### src/rtl/board_io_pkg.sv
// rtl/board_io_pkg.sv - shared constants and types for the board user-I/O blocks
package board_io_pkg;

  localparam int unsigned NUM_USER_IO             = 8;
  localparam int unsigned DEFAULT_DEBOUNCE_CYCLES = 1000000;

  typedef struct packed {
    logic                   overrun;
    logic [NUM_USER_IO-1:0] rise;
    logic [NUM_USER_IO-1:0] fall;
  } evt_bundle_t;

  typedef enum logic {
    EVT_IDLE = 1'b0,
    EVT_HELD = 1'b1
  } evt_state_e;

endpackage

### src/rtl/debounce_bit.sv
// rtl/debounce_bit.sv - synchronizer, debounce counter and stable level for one input
// SW_DEBOUNCE_EN selects the counter; without it the synchronized level is taken each cycle.
module debounce_bit
  import board_io_pkg::*;
#(
  parameter int unsigned DEBOUNCE_CYCLES = DEFAULT_DEBOUNCE_CYCLES,
  parameter int unsigned SYNC_STAGES     = 2
) (
  input  logic aclk,
  input  logic aresetn,
  input  logic raw,
  output logic state,
  output logic rose,
  output logic fell
);

`ifdef SW_DEBOUNCE_EN
  localparam bit USE_DEBOUNCE = 1'b1;
`else
  localparam bit USE_DEBOUNCE = 1'b0;
`endif

  logic [SYNC_STAGES-1:0] r_sync;
  logic                   r_state;
  logic                   w_sync;
  logic                   w_mismatch;
  logic                   w_toggle;

  always_ff @(posedge aclk) begin
    if (!aresetn) begin
      r_sync <= '0;
    end else begin
      r_sync <= {r_sync[SYNC_STAGES-2:0], raw};
    end
  end

  assign w_sync     = r_sync[SYNC_STAGES-1];
  assign w_mismatch = (w_sync != r_state);

  if (USE_DEBOUNCE && (DEBOUNCE_CYCLES > 1)) begin : g_counter
    localparam int unsigned     CW   = $clog2(DEBOUNCE_CYCLES);
    localparam logic [CW-1:0]   LAST = CW'(DEBOUNCE_CYCLES - 1);
    logic [CW-1:0] r_cnt;

    // Any return to equality, or an accepted toggle, restarts the count.
    always_ff @(posedge aclk) begin
      if (!aresetn) begin
        r_cnt <= '0;
      end else if (w_mismatch && (r_cnt != LAST)) begin
        r_cnt <= r_cnt + CW'(1);
      end else begin
        r_cnt <= '0;
      end
    end

    assign w_toggle = w_mismatch && (r_cnt == LAST);
  end else begin : g_direct
    assign w_toggle = w_mismatch;
  end

  always_ff @(posedge aclk) begin
    if (!aresetn) begin
      r_state <= 1'b0;
    end else if (w_toggle) begin
      r_state <= ~r_state;
    end
  end

  assign state = r_state;
  assign rose  = w_toggle & ~r_state;
  assign fell  = w_toggle & r_state;

endmodule

### src/rtl/debounced_inputs_8bits.sv
// rtl/debounced_inputs_8bits.sv - eight debounced switch inputs with coalescing edge-event handshake
// SW_DEBOUNCE_EN enables the per-bit debounce counters.
module debounced_inputs_8bits
  import board_io_pkg::*;
#(
  parameter int unsigned DEBOUNCE_CYCLES = DEFAULT_DEBOUNCE_CYCLES,
  parameter int unsigned SYNC_STAGES     = 2
) (
  input  logic                   aclk,
  input  logic                   aresetn,
  input  logic [NUM_USER_IO-1:0] sw_input,
  output logic [NUM_USER_IO-1:0] sw_state,
  output logic                   evt_valid,
  input  logic                   evt_ready,
  output logic [NUM_USER_IO-1:0] evt_rise,
  output logic [NUM_USER_IO-1:0] evt_fall,
  output logic                   evt_overrun
);

  logic [NUM_USER_IO-1:0] w_new_rise;
  logic [NUM_USER_IO-1:0] w_new_fall;
  logic                   w_new_any;
  evt_state_e             r_evt_state;
  evt_state_e             w_evt_state_nxt;
  evt_bundle_t            r_evt;
  evt_bundle_t            w_evt_nxt;

  for (genvar gi = 0; gi < NUM_USER_IO; gi++) begin : g_bit
    debounce_bit #(
      .DEBOUNCE_CYCLES(DEBOUNCE_CYCLES),
      .SYNC_STAGES    (SYNC_STAGES)
    ) u_bit (
      .aclk   (aclk),
      .aresetn(aresetn),
      .raw    (sw_input[gi]),
      .state  (sw_state[gi]),
      .rose   (w_new_rise[gi]),
      .fell   (w_new_fall[gi])
    );
  end

  assign w_new_any = |(w_new_rise | w_new_fall);

  always_ff @(posedge aclk) begin
    if (!aresetn) begin
      r_evt_state <= EVT_IDLE;
      r_evt       <= '0;
    end else begin
      r_evt_state <= w_evt_state_nxt;
      r_evt       <= w_evt_nxt;
    end
  end

  // A free register (idle, or accepted this cycle) takes fresh edges; a stalled one accumulates.
  always_comb begin
    w_evt_state_nxt = r_evt_state;
    w_evt_nxt       = r_evt;
    if ((r_evt_state == EVT_IDLE) || evt_ready) begin
      if (w_new_any) begin
        w_evt_state_nxt = EVT_HELD;
        w_evt_nxt       = '{overrun: 1'b0, rise: w_new_rise, fall: w_new_fall};
      end else if (r_evt_state == EVT_HELD) begin
        w_evt_state_nxt = EVT_IDLE;
        w_evt_nxt.rise  = '0;
        w_evt_nxt.fall  = '0;
      end
    end else begin
      w_evt_nxt.rise    = r_evt.rise | w_new_rise;
      w_evt_nxt.fall    = r_evt.fall | w_new_fall;
      w_evt_nxt.overrun = r_evt.overrun |
                          (|((w_new_rise | w_new_fall) & (r_evt.rise | r_evt.fall)));
    end
  end

  always_comb begin
    evt_valid   = (r_evt_state == EVT_HELD);
    evt_rise    = r_evt.rise;
    evt_fall    = r_evt.fall;
    evt_overrun = r_evt.overrun;
  end

endmodule

### config.mk
export PLATFORM = ihp-sg13g2
export DESIGN_NAME = debounced_inputs_8bits
export DESIGN_NICKNAME = d
export VERILOG_FILES = /design/src/rtl/board_io_pkg.sv /design/src/rtl/debounce_bit.sv /design/src/rtl/debounced_inputs_8bits.sv
export SDC_FILE = /design/constraint.sdc
export NUM_CORES = 1
export LEC_CHECK = 0
export BUFFER_PORTS_ARGS = -buffer_cell sg13g2_buf_2
export CAP_MARGIN = 20
export CORE_MARGIN = 20
export CORE_UTILIZATION = 54
export CTS_CLUSTER_SIZE = 4
export DETAILED_ROUTE_END_ITERATION = 10
export GPL_ROUTABILITY_DRIVEN = 0
export GPL_TIMING_DRIVEN = 0
export PLACE_DENSITY = 0.8
export SLEW_MARGIN = 5
export SYNTH_ARGS = -nofsm -noshare
export SYNTH_HDL_FRONTEND = slang
export SYNTH_SLANG_ARGS = --single-unit
### constraint.sdc
create_clock -name aclk -period 2.75 [get_ports aclk]
set_input_delay 0.1375 -clock aclk [delete_from_list [all_inputs] [get_ports aclk]]
set_output_delay 0.1375 -clock aclk [all_outputs]
set_load 0.02 [all_outputs]
==> results of run 1 <==
[layout make-up]
cell class	count	area share, %
Sequential cell	42	48.5
Multi-Input combinational cell	117	27.7
Timing Repair Buffer	42	8.69
Tie cell	42	7.19
Buffer	17	3.98
Clock buffer	9	3.08
Clock inverter	6	0.771
[stage by stage]
stage               power (mW)  instances
floorplan                0.925        218
global placement         0.947        253
detailed placement       0.952        260
CTS                       1.21        275
global route              1.24        275
finish                    1.20        275
[cell usage after synthesis (all sizes together)]
master	n
a21oi	17
o21ai	21
nor4	2
a22oi	2
xor2	8
nand4	1
tiehi	1
nor2b	17
nand2	1
buf	17
nor2	16
nand3b	2
dfrbpq	42
and4	1
or2	3
and2	25
and3	1
[cell families after synthesis]
kind of cell | synth area share (%)
AO/OA/AOI/OAI | 12.3
XOR/XNOR | 3.41
buffers and inverters | 4.95
flip-flops | 60.4
other | 0.213
AND/OR/NAND/NOR | 18.7
[critical path, delay by kind of cell (launching register included)]
kind | cells | cell delay, ps
AOI/OAI and AO/OA | 1 | 90
xor gates and xnor gates | 1 | 140
buffers and inverters | 3 | 420
DFF | 1 | 210
and+or+nand+nor | 2 | 370
[sequential cells by signal, summed over array words and instances (netlist names)]
name                flops
g_bit.u_bit.r_sync     16
evt_fall                8
evt_rise                8
g_bit.u_bit.state       8
evt_overrun             1
evt_valid               1
[cell usage in the layout (no fill, tap or decap), types with 2 or more instances in the layout]
cell	netlist	final
and2_1	25	25
xor2_1	8	8
a21oi_2	10	10
nor4_2	2	2
buf_4	1	10
nand3b_1	2	2
buf_2	0	35
inv_1	0	6
or2_1	3	3
buf_1	15	22
tiehi	1	42
nor2b_1	17	17
a22oi_1	2	2
a21oi_1	7	7
nor2_1	16	16
o21ai_1	21	21
dfrbpq_1	42	42
[worst max-delay path by stage]
stage                                             start                       end  cells after the start
finish                g_bit[7].u_bit.state$_SDFFE_PN0P_  evt_fall[0]$_SDFFE_PN0P_                      7
global route        g_bit[7].u_bit.r_sync[1]$_SDFF_PN0_  evt_fall[6]$_SDFFE_PN0P_                      7
CTS                 g_bit[7].u_bit.r_sync[1]$_SDFF_PN0_  evt_fall[0]$_SDFFE_PN0P_                      7
detailed placement  g_bit[7].u_bit.r_sync[1]$_SDFF_PN0_  evt_fall[0]$_SDFFE_PN0P_                      7
global placement    g_bit[7].u_bit.r_sync[1]$_SDFF_PN0_  evt_rise[2]$_SDFFE_PN0P_                      6
floorplan             g_bit[5].u_bit.state$_SDFFE_PN0P_  evt_fall[0]$_SDFFE_PN0P_                      6
[power by group through the flow]
stage	clock network, mW	registers (mW)	logic [mW]
2_1_floorplan	0	0.866	0.0589
3_3_place_gp	0	0.864	0.0829
3_5_place_dp	0	0.864	0.0878
4_1_cts	0.271	0.854	0.0886
5_1_grt	0.293	0.855	0.0973
6_report	0.261	0.854	0.0887
[layer usage]
layer   track usage (%)  vias to the layer above  routed length [um]
Metal5                0                        -                   0
Metal4            0.271                        0                 126
Metal3             8.86                       17                2420
Metal2             14.9                      544                3050
Metal1                -                      763                   -
==> impl_metrics.py, run 1 <==
metrics = {
    "outcome": {
        "outcome": "finished clean",
    },
    "setup_path": {
        "start_kind": "register",
        "required_ps": 2850,
        "ff2ff_path_depth": 7,
        "rrSetupSlack_ps": 1390,
        "critical_path_class": "reg -> reg",
        "crit_arrival_ps": 1460,
        "r2r_start": "g_bit[7].u_bit.state$_SDFFE_PN0P_",
        "critical_path.max_stage_delay_ps": 240,
        "cpMaxStageDelayCell": "nor4_2",
        "path_cells": "xor2_1, nor4_2, nand3b_1, buf_4, buf_16, buf_1, a21oi_2",
        "cp-end-kind": "register",
        "crit_path_max_fanout": 8,
        "timing.rr.end": "evt_fall[0]$_SDFFE_PN0P_",
    },
    "sta": {
        "fin_worst_skew_ps": 3.25,
        "period_minus_slack_ps": 1360,
        "finalCritPeriodShare_pct": 49.3,
        "tightestPinTransition_ps": 276,
        "relSlewSlack_pct": 89.0,
        "rsz0062_at_grt": "no",
        "setup_tns_ps": 0,
        "max_clock_freq_mhz": 737,
        "hold_ws_ps": 64.3,
        "drv_fanout": 0,
        "worst_slack_ps": 1390,
        "setup_viol_count_final": 0,
        "slew_violations": 0,
        "hold_viol": 0,
    },
    "drt": {
        "wirelength_mm": 5.60,
        "wire_per_inst_um": 20.4,
        "viasPerCell": 4.81,
        "drt_iter0_markers": 19,
        "dr.pass1.iters": 4,
        "ant_nets": 0,
        "drc": 0,
        "vias": 1324,
    },
    "cells_and_area": {
        "drive_above_1_share_pct": 21.1,
        "final_nets": 282,
        "regArea_um2": 2060,
        "diodes": 0,
        "syn2layout_area_growth_pct": 24.3,
        "fin_util_pct": 70.8,
        "fillers": 295,
        "multiInputGateArea_um2": 1180,
        "stdcell_area_um2": 4240,
    },
    "power": {
        "p_seq_share_pct": 70.9,
        "p_int_mw": 1.01,
        "swShare_pct": 16.1,
        "power.leakage_nw": 129,
        "p_clk_share_pct": 21.7,
        "p_comb_share_pct": 7.4,
        "peakVddDrop_mv": 2.96,
        "power_density_nw_per_um2": 284,
        "p_switching_mw": 0.194,
    },
    "floorplanning": {
        "fp.dieW_um": 119,
        "coreArea_um2": 5990,
        "ios": 37,
        "dieArea_um2": 14300,
        "nWellTaps": 0,
        "die_h_um": 119,
        "initial_utilization_pct": 56.9,
        "rows": 20,
    },
    "hold_path": {
        "holdPathEnd": "g_bit[1].u_bit.r_sync[0]$_SDFF_PN0_",
        "hp-start": "sw_input[1]",
        "hold_depth": 2,
        "hold_class": "in -> reg",
    },
    "logic_synthesis": {
        "yosysUniqueCellTypes": 20,
        "ys_ff_latch": 42,
        "synthCells": 177,
        "synth.avg_cell_area_um2": 19.3,
        "yosys.area.top_type": "dfrbpq_1",
        "synth_top_area_share_pct": 60.4,
        "synth-seq-area-share_pct": 60.4,
        "syn_area_um2": 3410,
        "ys_warn_count": 1,
        "synth_area_leaders": "dfrbpq_1 (60%), and2_1 (6.7%), o21ai_1 (5.6%), nor2b_1 (4.5%), a21oi_2 (4.3%)",
    },
    "global_route": {
        "overflow": 0,
        "grt_max_degree": 9,
        "grt_pass1_vias": 1397,
        "grtUsageTotal_pct": 5.80,
        "grt_pass1_wl_mm": 8.76,
        "antenna_found_initial": 0,
    },
    "clock_network": {
        "cts_max_level": 3,
        "cts_setup_buffers": 0,
        "path_clk_slew_ps": 40,
        "cts_buffers": 9,
        "cts-root-buf": "buf_4",
        "clk_latency_ps": 220,
        "ctsResizeCount": 0,
        "cts_tree": "built",
        "ctsHoldBuffers": 0,
        "clockBufferDepth": 2,
        "clock_sinks": 42,
    },
    "placed_design": {
        "numPortBuffers": 35,
        "pre_cts_ws_ps": 1420,
        "placed_area_um2": 4080,
        "dpl.hpwl_mm": 4.38,
    },
    "flow_run": {
        "max-cap-violations": 0,
    },
}
Note: power is estimated with default switching activity, not from simulation.
==> run 2, diff against run 1 <==
ABC_AREA = 1   (was default)
PLACE_DENSITY = 0.79   (was 0.8)
clock period = 1.4 ns   (was 2.75 ns; I/O delays follow)
==> impl_metrics.py, run 2 <==
metrics = {
    "outcome": {
        "outcome": "finished clean",
    },
    "setup_path": {
        "crit_top_cell": "buf_1",
        "cpMaxStageDelayCell": "buf_1",
        "cp_top_family": "buffers and inverters",
        "rrSetupSlack_ps": 130,
        "path_buf_inv": 4,
        "critical_path.max_stage_delay_ps": 200,
        "path_cells": "inv_1, nor2_2, buf_1, buf_1, buf_1, a22oi_1, a21oi_1",
        "required_ps": 1510,
        "start_kind": "register",
        "cp-end-kind": "register",
        "critical_path_class": "reg -> reg",
        "crit_path_max_fanout": 8,
        "crit_arrival_ps": 1370,
    },
    "logic_synthesis": {
        "ys_warn_count": 1,
        "synth_area_leaders": "dfrbpq_1 (57%), inv_1 (7.2%), nand2_1 (7.0%), nand4_1 (4.8%), a22oi_1 (4.8%)",
        "synth_top_area_share_pct": 57.0,
        "synth-simple-area-share_pct": 17.4,
        "yosysUniqueCellTypes": 17,
        "ys_top_cells_by_count": "inv_1 (48), dfrbpq_1 (42), nand2_1 (35)",
        "syn_area_um2": 3610,
        "synthCells": 226,
        "synth_compound_area_share_pct": 9.34,
        "synth_comb_area_leader": "simple AND/OR/NAND/NOR gates",
        "synthXorXnorAreaFrac_pct": 4.43,
        "synth-seq-area-share_pct": 57.0,
        "ys.flop_type": "dfrbpq_1",
        "synth_most_common_cell": "inv_1",
        "synth.avg_cell_area_um2": 16.0,
        "yosys.area.top_type": "dfrbpq_1",
        "synthMuxAreaShare_pct": 0,
        "ys_ff_latch": 42,
    },
    "global_route": {
        "grtUsageTotal_pct": 6.55,
        "grt_pass1_vias": 1657,
        "overflow": 0,
        "grt_max_degree": 9,
        "antenna_found_initial": 0,
        "grt_pass1_wl_mm": 10.3,
    },
    "sta": {
        "max_clock_freq_mhz": 790,
        "setup_viol_count_final": 0,
        "slew_violations": 0,
        "finalCritPeriodShare_pct": 90.4,
        "hold_ws_ps": 96.0,
        "drv_fanout": 0,
        "setup_tns_ps": 0,
        "hold_viol": 0,
        "period_minus_slack_ps": 1270,
        "rsz0062_at_grt": "no",
        "fin_worst_skew_ps": 9.01,
        "tightestPinTransition_ps": 201,
        "relSlewSlack_pct": 92.0,
    },
    "cells_and_area": {
        "syn2layout_area_growth_pct": 28.4,
        "final_common_cell": "inv_1",
        "layout.cells.most_common_list": "inv_1 (54), dfrbpq_1 (42), tiehi (42)",
        "diodes": 0,
        "final_nets": 348,
        "fin_util_pct": 75.6,
        "drive_above_1_share_pct": 15.2,
        "regMostFlops": "g_bit.u_bit.r_sync",
        "largest_reg_flops": 16,
    },
    "floorplanning": {
        "dieArea_um2": 14800,
        "nWellTaps": 0,
        "ios": 37,
        "rows": 20,
        "die_h_um": 122,
        "initial_utilization_pct": 58.8,
        "coreArea_um2": 6130,
        "fp.dieW_um": 122,
    },
    "drt": {
        "wire_per_inst_um": 18.9,
        "drc": 0,
        "dr.pass1.iters": 4,
        "wirelength_mm": 6.44,
        "ant_nets": 0,
        "drt_iter0_markers": 98,
        "vias": 1653,
        "viasPerCell": 4.85,
    },
    "power": {
        "p_comb_share_pct": 9.6,
        "p_total_mw": 2.45,
        "p_clk_share_pct": 21.4,
        "swShare_pct": 17.6,
        "p_int_mw": 2.02,
        "p_seq_share_pct": 69.0,
        "p_switching_mw": 0.432,
        "peakVddDrop_mv": 5.71,
        "power.leakage_nw": 120,
        "power_density_nw_per_um2": 529,
    },
    "clock_network": {
        "path_clk_slew_ps": 50,
        "clockBufferDepth": 2,
        "clk_latency_ps": 240,
        "clock_sinks": 42,
        "cts_max_level": 3,
        "cts-root-buf": "buf_4",
        "cts_tree": "built",
        "cts_buffers": 9,
    },
    "placed_design": {
        "dpl.hpwl_mm": 4.66,
        "numPortBuffers": 35,
    },
    "hold_path": {
        "hold_class": "in -> reg",
    },
    "flow_run": {
        "max-cap-violations": 0,
    },
}
==> run 2: cell types whose count changed in the layout (fill, tap and decap cells not counted), moves of 10 or more <==
| cell | before | now |
|---|---|---|
| a21oi_1 | 7 | 18 |
| nor2b_1 | 17 | 0 |
| a22oi_1 | 2 | 16 |
| inv_1 | 6 | 54 |
| o21ai_1 | 21 | 0 |
| and2_1 | 25 | 0 |
| nand4_1 | 1 | 16 |
| nand2_1 | 1 | 35 |
| a21oi_2 | 10 | 0 |
==> run 2: final cells by class <==
| class | instances | area [um^2] |
|---|---|---|
| buffer | 16 | 156 |
| clock buffer | 9 | 131 |
| clock inverter | 6 | 32.7 |
| fill | 273 | 1500 |
| inverter | 48 | 261 |
| multi-input combinational | 119 | 1130 |
| sequential | 42 | 2060 |
| tie | 42 | 305 |
| timing repair buffer | 59 | 564 |
==> run 2: power groups by stage <==
stage                     Sequential (mW)  Combinational, mW  Clock, mW
after floorplan                      1.71              0.129          0
after global placement               1.71              0.191          0
after detailed placement             1.71              0.205          0
after CTS                            1.69              0.219      0.533
after global routing                 1.69              0.258      0.592
final                                1.69              0.234      0.525
==> run 2: cell families after synthesis <==
| family | count (synthesis) |
|---|---|
| and+or+nand+nor | 74 |
| buffers and inverters | 64 |
| DFF | 42 |
| AOI/OAI and AO/OA | 34 |
| xor gates and xnor gates | 11 |
| other | 1 |
==> run 2: per-stage QoR <==
| step | cells | instance area (um^2) | worst slack (ps) |
|---|---|---|---|
| after floorplan | 267 | 3910 | 459 |
| after global placement | 302 | 4220 | 300 |
| after detailed placement | 310 | 4280 | 117 |
| after CTS | 333 | 4580 | 102 |
| after global routing | 341 | 4630 | 5.51 |
| final | 341 | 4630 | 135 |
==> run 2: routing by layer <==
layer	up-vias	GRT usage (%)	wire [um]
Metal1	931	-	-
Metal2	661	18.1	3570
Metal3	61	9.19	2570
Metal4	0	0	294
Metal5	-	0	0
==> run 2: path summary, 6_finish.rpt <==
kind | start | endpoint | cells after the start
worst max-delay path | evt_valid$_SDFFE_PN0P_ | evt_rise[4]$_SDFFE_PN0P_ | 7
worst min-delay path | evt_ready | evt_fall[7]$_SDFFE_PN0P_ | 4
worst max register to register | evt_valid$_SDFFE_PN0P_ | evt_rise[4]$_SDFFE_PN0P_ | 7
worst min register to register | g_bit[5].u_bit.r_sync[0]$_SDFF_PN0_ | g_bit[5].u_bit.r_sync[1]$_SDFF_PN0_ | 2
==> run 2: what timing repair did <==
item                       CTS  global route
hold buffers                 8             0
resized for setup            0             0
setup endpoints to repair    0             3
hold endpoints to repair     8             0
setup buffers                0             8
==> run 2: worst reg2reg max path, stage delays in order (launching register included) <==
cell,delay [ps]
dfrbpq_1,180
inv_1,140
nor2_2,90
buf_1,180
buf_1,150
buf_1,200
a22oi_1,110
a21oi_1,90
==> run 3, diff against run 2 <==
CORE_ASPECT_RATIO = 1.1   (was default)
PLACE_DENSITY = 0.75   (was 0.79)
REMOVE_ABC_BUFFERS = 1   (was default)
==> impl_metrics.py, run 3 (synthesized netlist as in run 2, its figures left out) <==
metrics = {
    "outcome": {
        "outcome": "finished clean",
    },
    "sta": {
        "setup_viol_count_final": 0,
        "fin_worst_skew_ps": 6.12,
        "hold_viol": 0,
        "setup_tns_ps": 0,
        "drv_fanout": 0,
        "rsz0062_at_grt": "no",
        "relSlewSlack_pct": 92.4,
        "period_minus_slack_ps": 1110,
        "max_clock_freq_mhz": 899,
        "tightestPinTransition_ps": 191,
        "finalCritPeriodShare_pct": 79.4,
        "slew_violations": 0,
    },
    "cells_and_area": {
        "final_common_cell": "inv_1",
        "syn2layout_area_growth_pct": 23.9,
        "fin_util_pct": 72.5,
        "layout.cells.most_common_list": "inv_1 (54), dfrbpq_1 (42), tiehi (42)",
        "regMostFlops": "g_bit.u_bit.r_sync",
        "largest_reg_flops": 16,
        "drive_above_1_share_pct": 15.4,
        "final_nets": 331,
        "diodes": 0,
    },
    "setup_path": {
        "cpMaxStageDelayCell": "buf_1",
        "path_buf_inv": 4,
        "start_kind": "register",
        "path_cells": "inv_1, buf_1, nor2_2, buf_1, inv_1, nand2_1, nand2_1, a21oi_1",
        "required_ps": 1500,
        "cp_top_family": "buffers and inverters",
        "cp-end-kind": "register",
        "crit_arrival_ps": 1210,
        "critical_path.max_stage_delay_ps": 210,
        "crit_path_max_fanout": 8,
        "critical_path_class": "reg -> reg",
    },
    "power": {
        "p_clk_share_pct": 21.6,
        "peakVddDrop_mv": 5.63,
        "p_seq_share_pct": 70.1,
        "p_int_mw": 1.99,
        "power.leakage_nw": 129,
        "p_comb_share_pct": 8.3,
        "swShare_pct": 17.4,
        "p_switching_mw": 0.418,
        "power_density_nw_per_um2": 539,
    },
    "hold_path": {
        "hold_class": "in -> reg",
    },
    "drt": {
        "viasPerCell": 4.81,
        "dr.pass1.iters": 4,
        "metal2_length_mm": 3.50,
        "top_layer": "Metal4",
        "vias": 1558,
        "wire_per_inst_um": 19.1,
        "drt_iter0_markers": 46,
        "routed-wl-metal4_um": 136,
        "wirelength_mm": 6.20,
        "dr_wl_metal3_mm": 2.56,
        "drc": 0,
        "ant_nets": 0,
    },
    "placed_design": {
        "dpl.hpwl_mm": 4.69,
        "numPortBuffers": 36,
    },
    "clock_network": {
        "cts_buffers": 9,
        "clk_latency_ps": 230,
        "cts_tree": "built",
        "cts-root-buf": "buf_4",
        "ctsHoldBuffers": 8,
        "cts_max_level": 3,
        "ctsResizeCount": 0,
        "path_clk_slew_ps": 40,
        "clock_sinks": 42,
        "cts_setup_buffers": 0,
        "clockBufferDepth": 2,
    },
    "floorplanning": {
        "ios": 37,
        "rows": 21,
        "coreArea_um2": 6170,
        "fp.dieW_um": 118,
        "initial_utilization_pct": 58.5,
        "dieArea_um2": 14800,
        "nWellTaps": 0,
        "die_h_um": 126,
    },
    "global_route": {
        "grt_max_degree": 9,
        "antenna_found_initial": 0,
        "grt_pass1_wl_mm": 9.79,
        "overflow": 0,
        "grt_pass1_vias": 1588,
        "grtUsageTotal_pct": 6.01,
    },
    "flow_run": {
        "max-cap-violations": 0,
    },
}
## run 3: area by class of cell
cell class	count	area, um^2
clock buffer	9	131
timing repair buffer	58	559
tie	42	305
inverter	48	261
clock inverter	6	32.7
fill	290	1700
sequential	42	2060
multi-input combinational	119	1130
## run 3: power by group through the flow
stage | sequential, mW | combinational [mW] | clock, mW
floorplan | 1.72 | 0.0958 | 0
global placement | 1.71 | 0.166 | 0
detailed placement | 1.71 | 0.185 | 0
CTS | 1.69 | 0.199 | 0.534
global route | 1.69 | 0.221 | 0.579
finish | 1.69 | 0.199 | 0.521
## run 3: final timing paths
check	from	endpoint	slack (ps)	cells after the start
worst max register to register	evt_valid$_SDFFE_PN0P_	evt_overrun$_SDFFE_PN0P_	290	8
worst min register to register	g_bit[5].u_bit.r_sync[0]$_SDFF_PN0_	g_bit[5].u_bit.r_sync[1]$_SDFF_PN0_	260	2
worst max-delay path	evt_valid$_SDFFE_PN0P_	evt_overrun$_SDFFE_PN0P_	290	8
worst min-delay path	evt_ready	evt_overrun$_SDFFE_PN0P_	70	4
## run 3: metrics by stage
stage	area, um^2	power, mW	hold WS (ps)	std cells	setup WS [ps]
after floorplan	3750	1.81	149	251	381
after global placement	4080	1.87	217	287	199
after global routing	4470	2.49	66.3	324	172
after CTS	4470	2.42	61.3	324	286
final	4470	2.41	71.3	324	288
after detailed placement	4180	1.90	220	301	315
## run 3: worst min-delay path: cells and delay by family
| kind | cells | cell delay, ps |
|---|---|---|
| buffers and inverters | 1 | 60 |
| and+or+nand+nor | 2 | 90 |
| AOI/OAI and AO/OA | 1 | 50 |
## run 3: routing by layer
layer,GRT usage (%),up-vias
Metal1,-,894
Metal2,16.8,629
Metal3,8.39,35
Metal4,0,0
Metal5,0,-
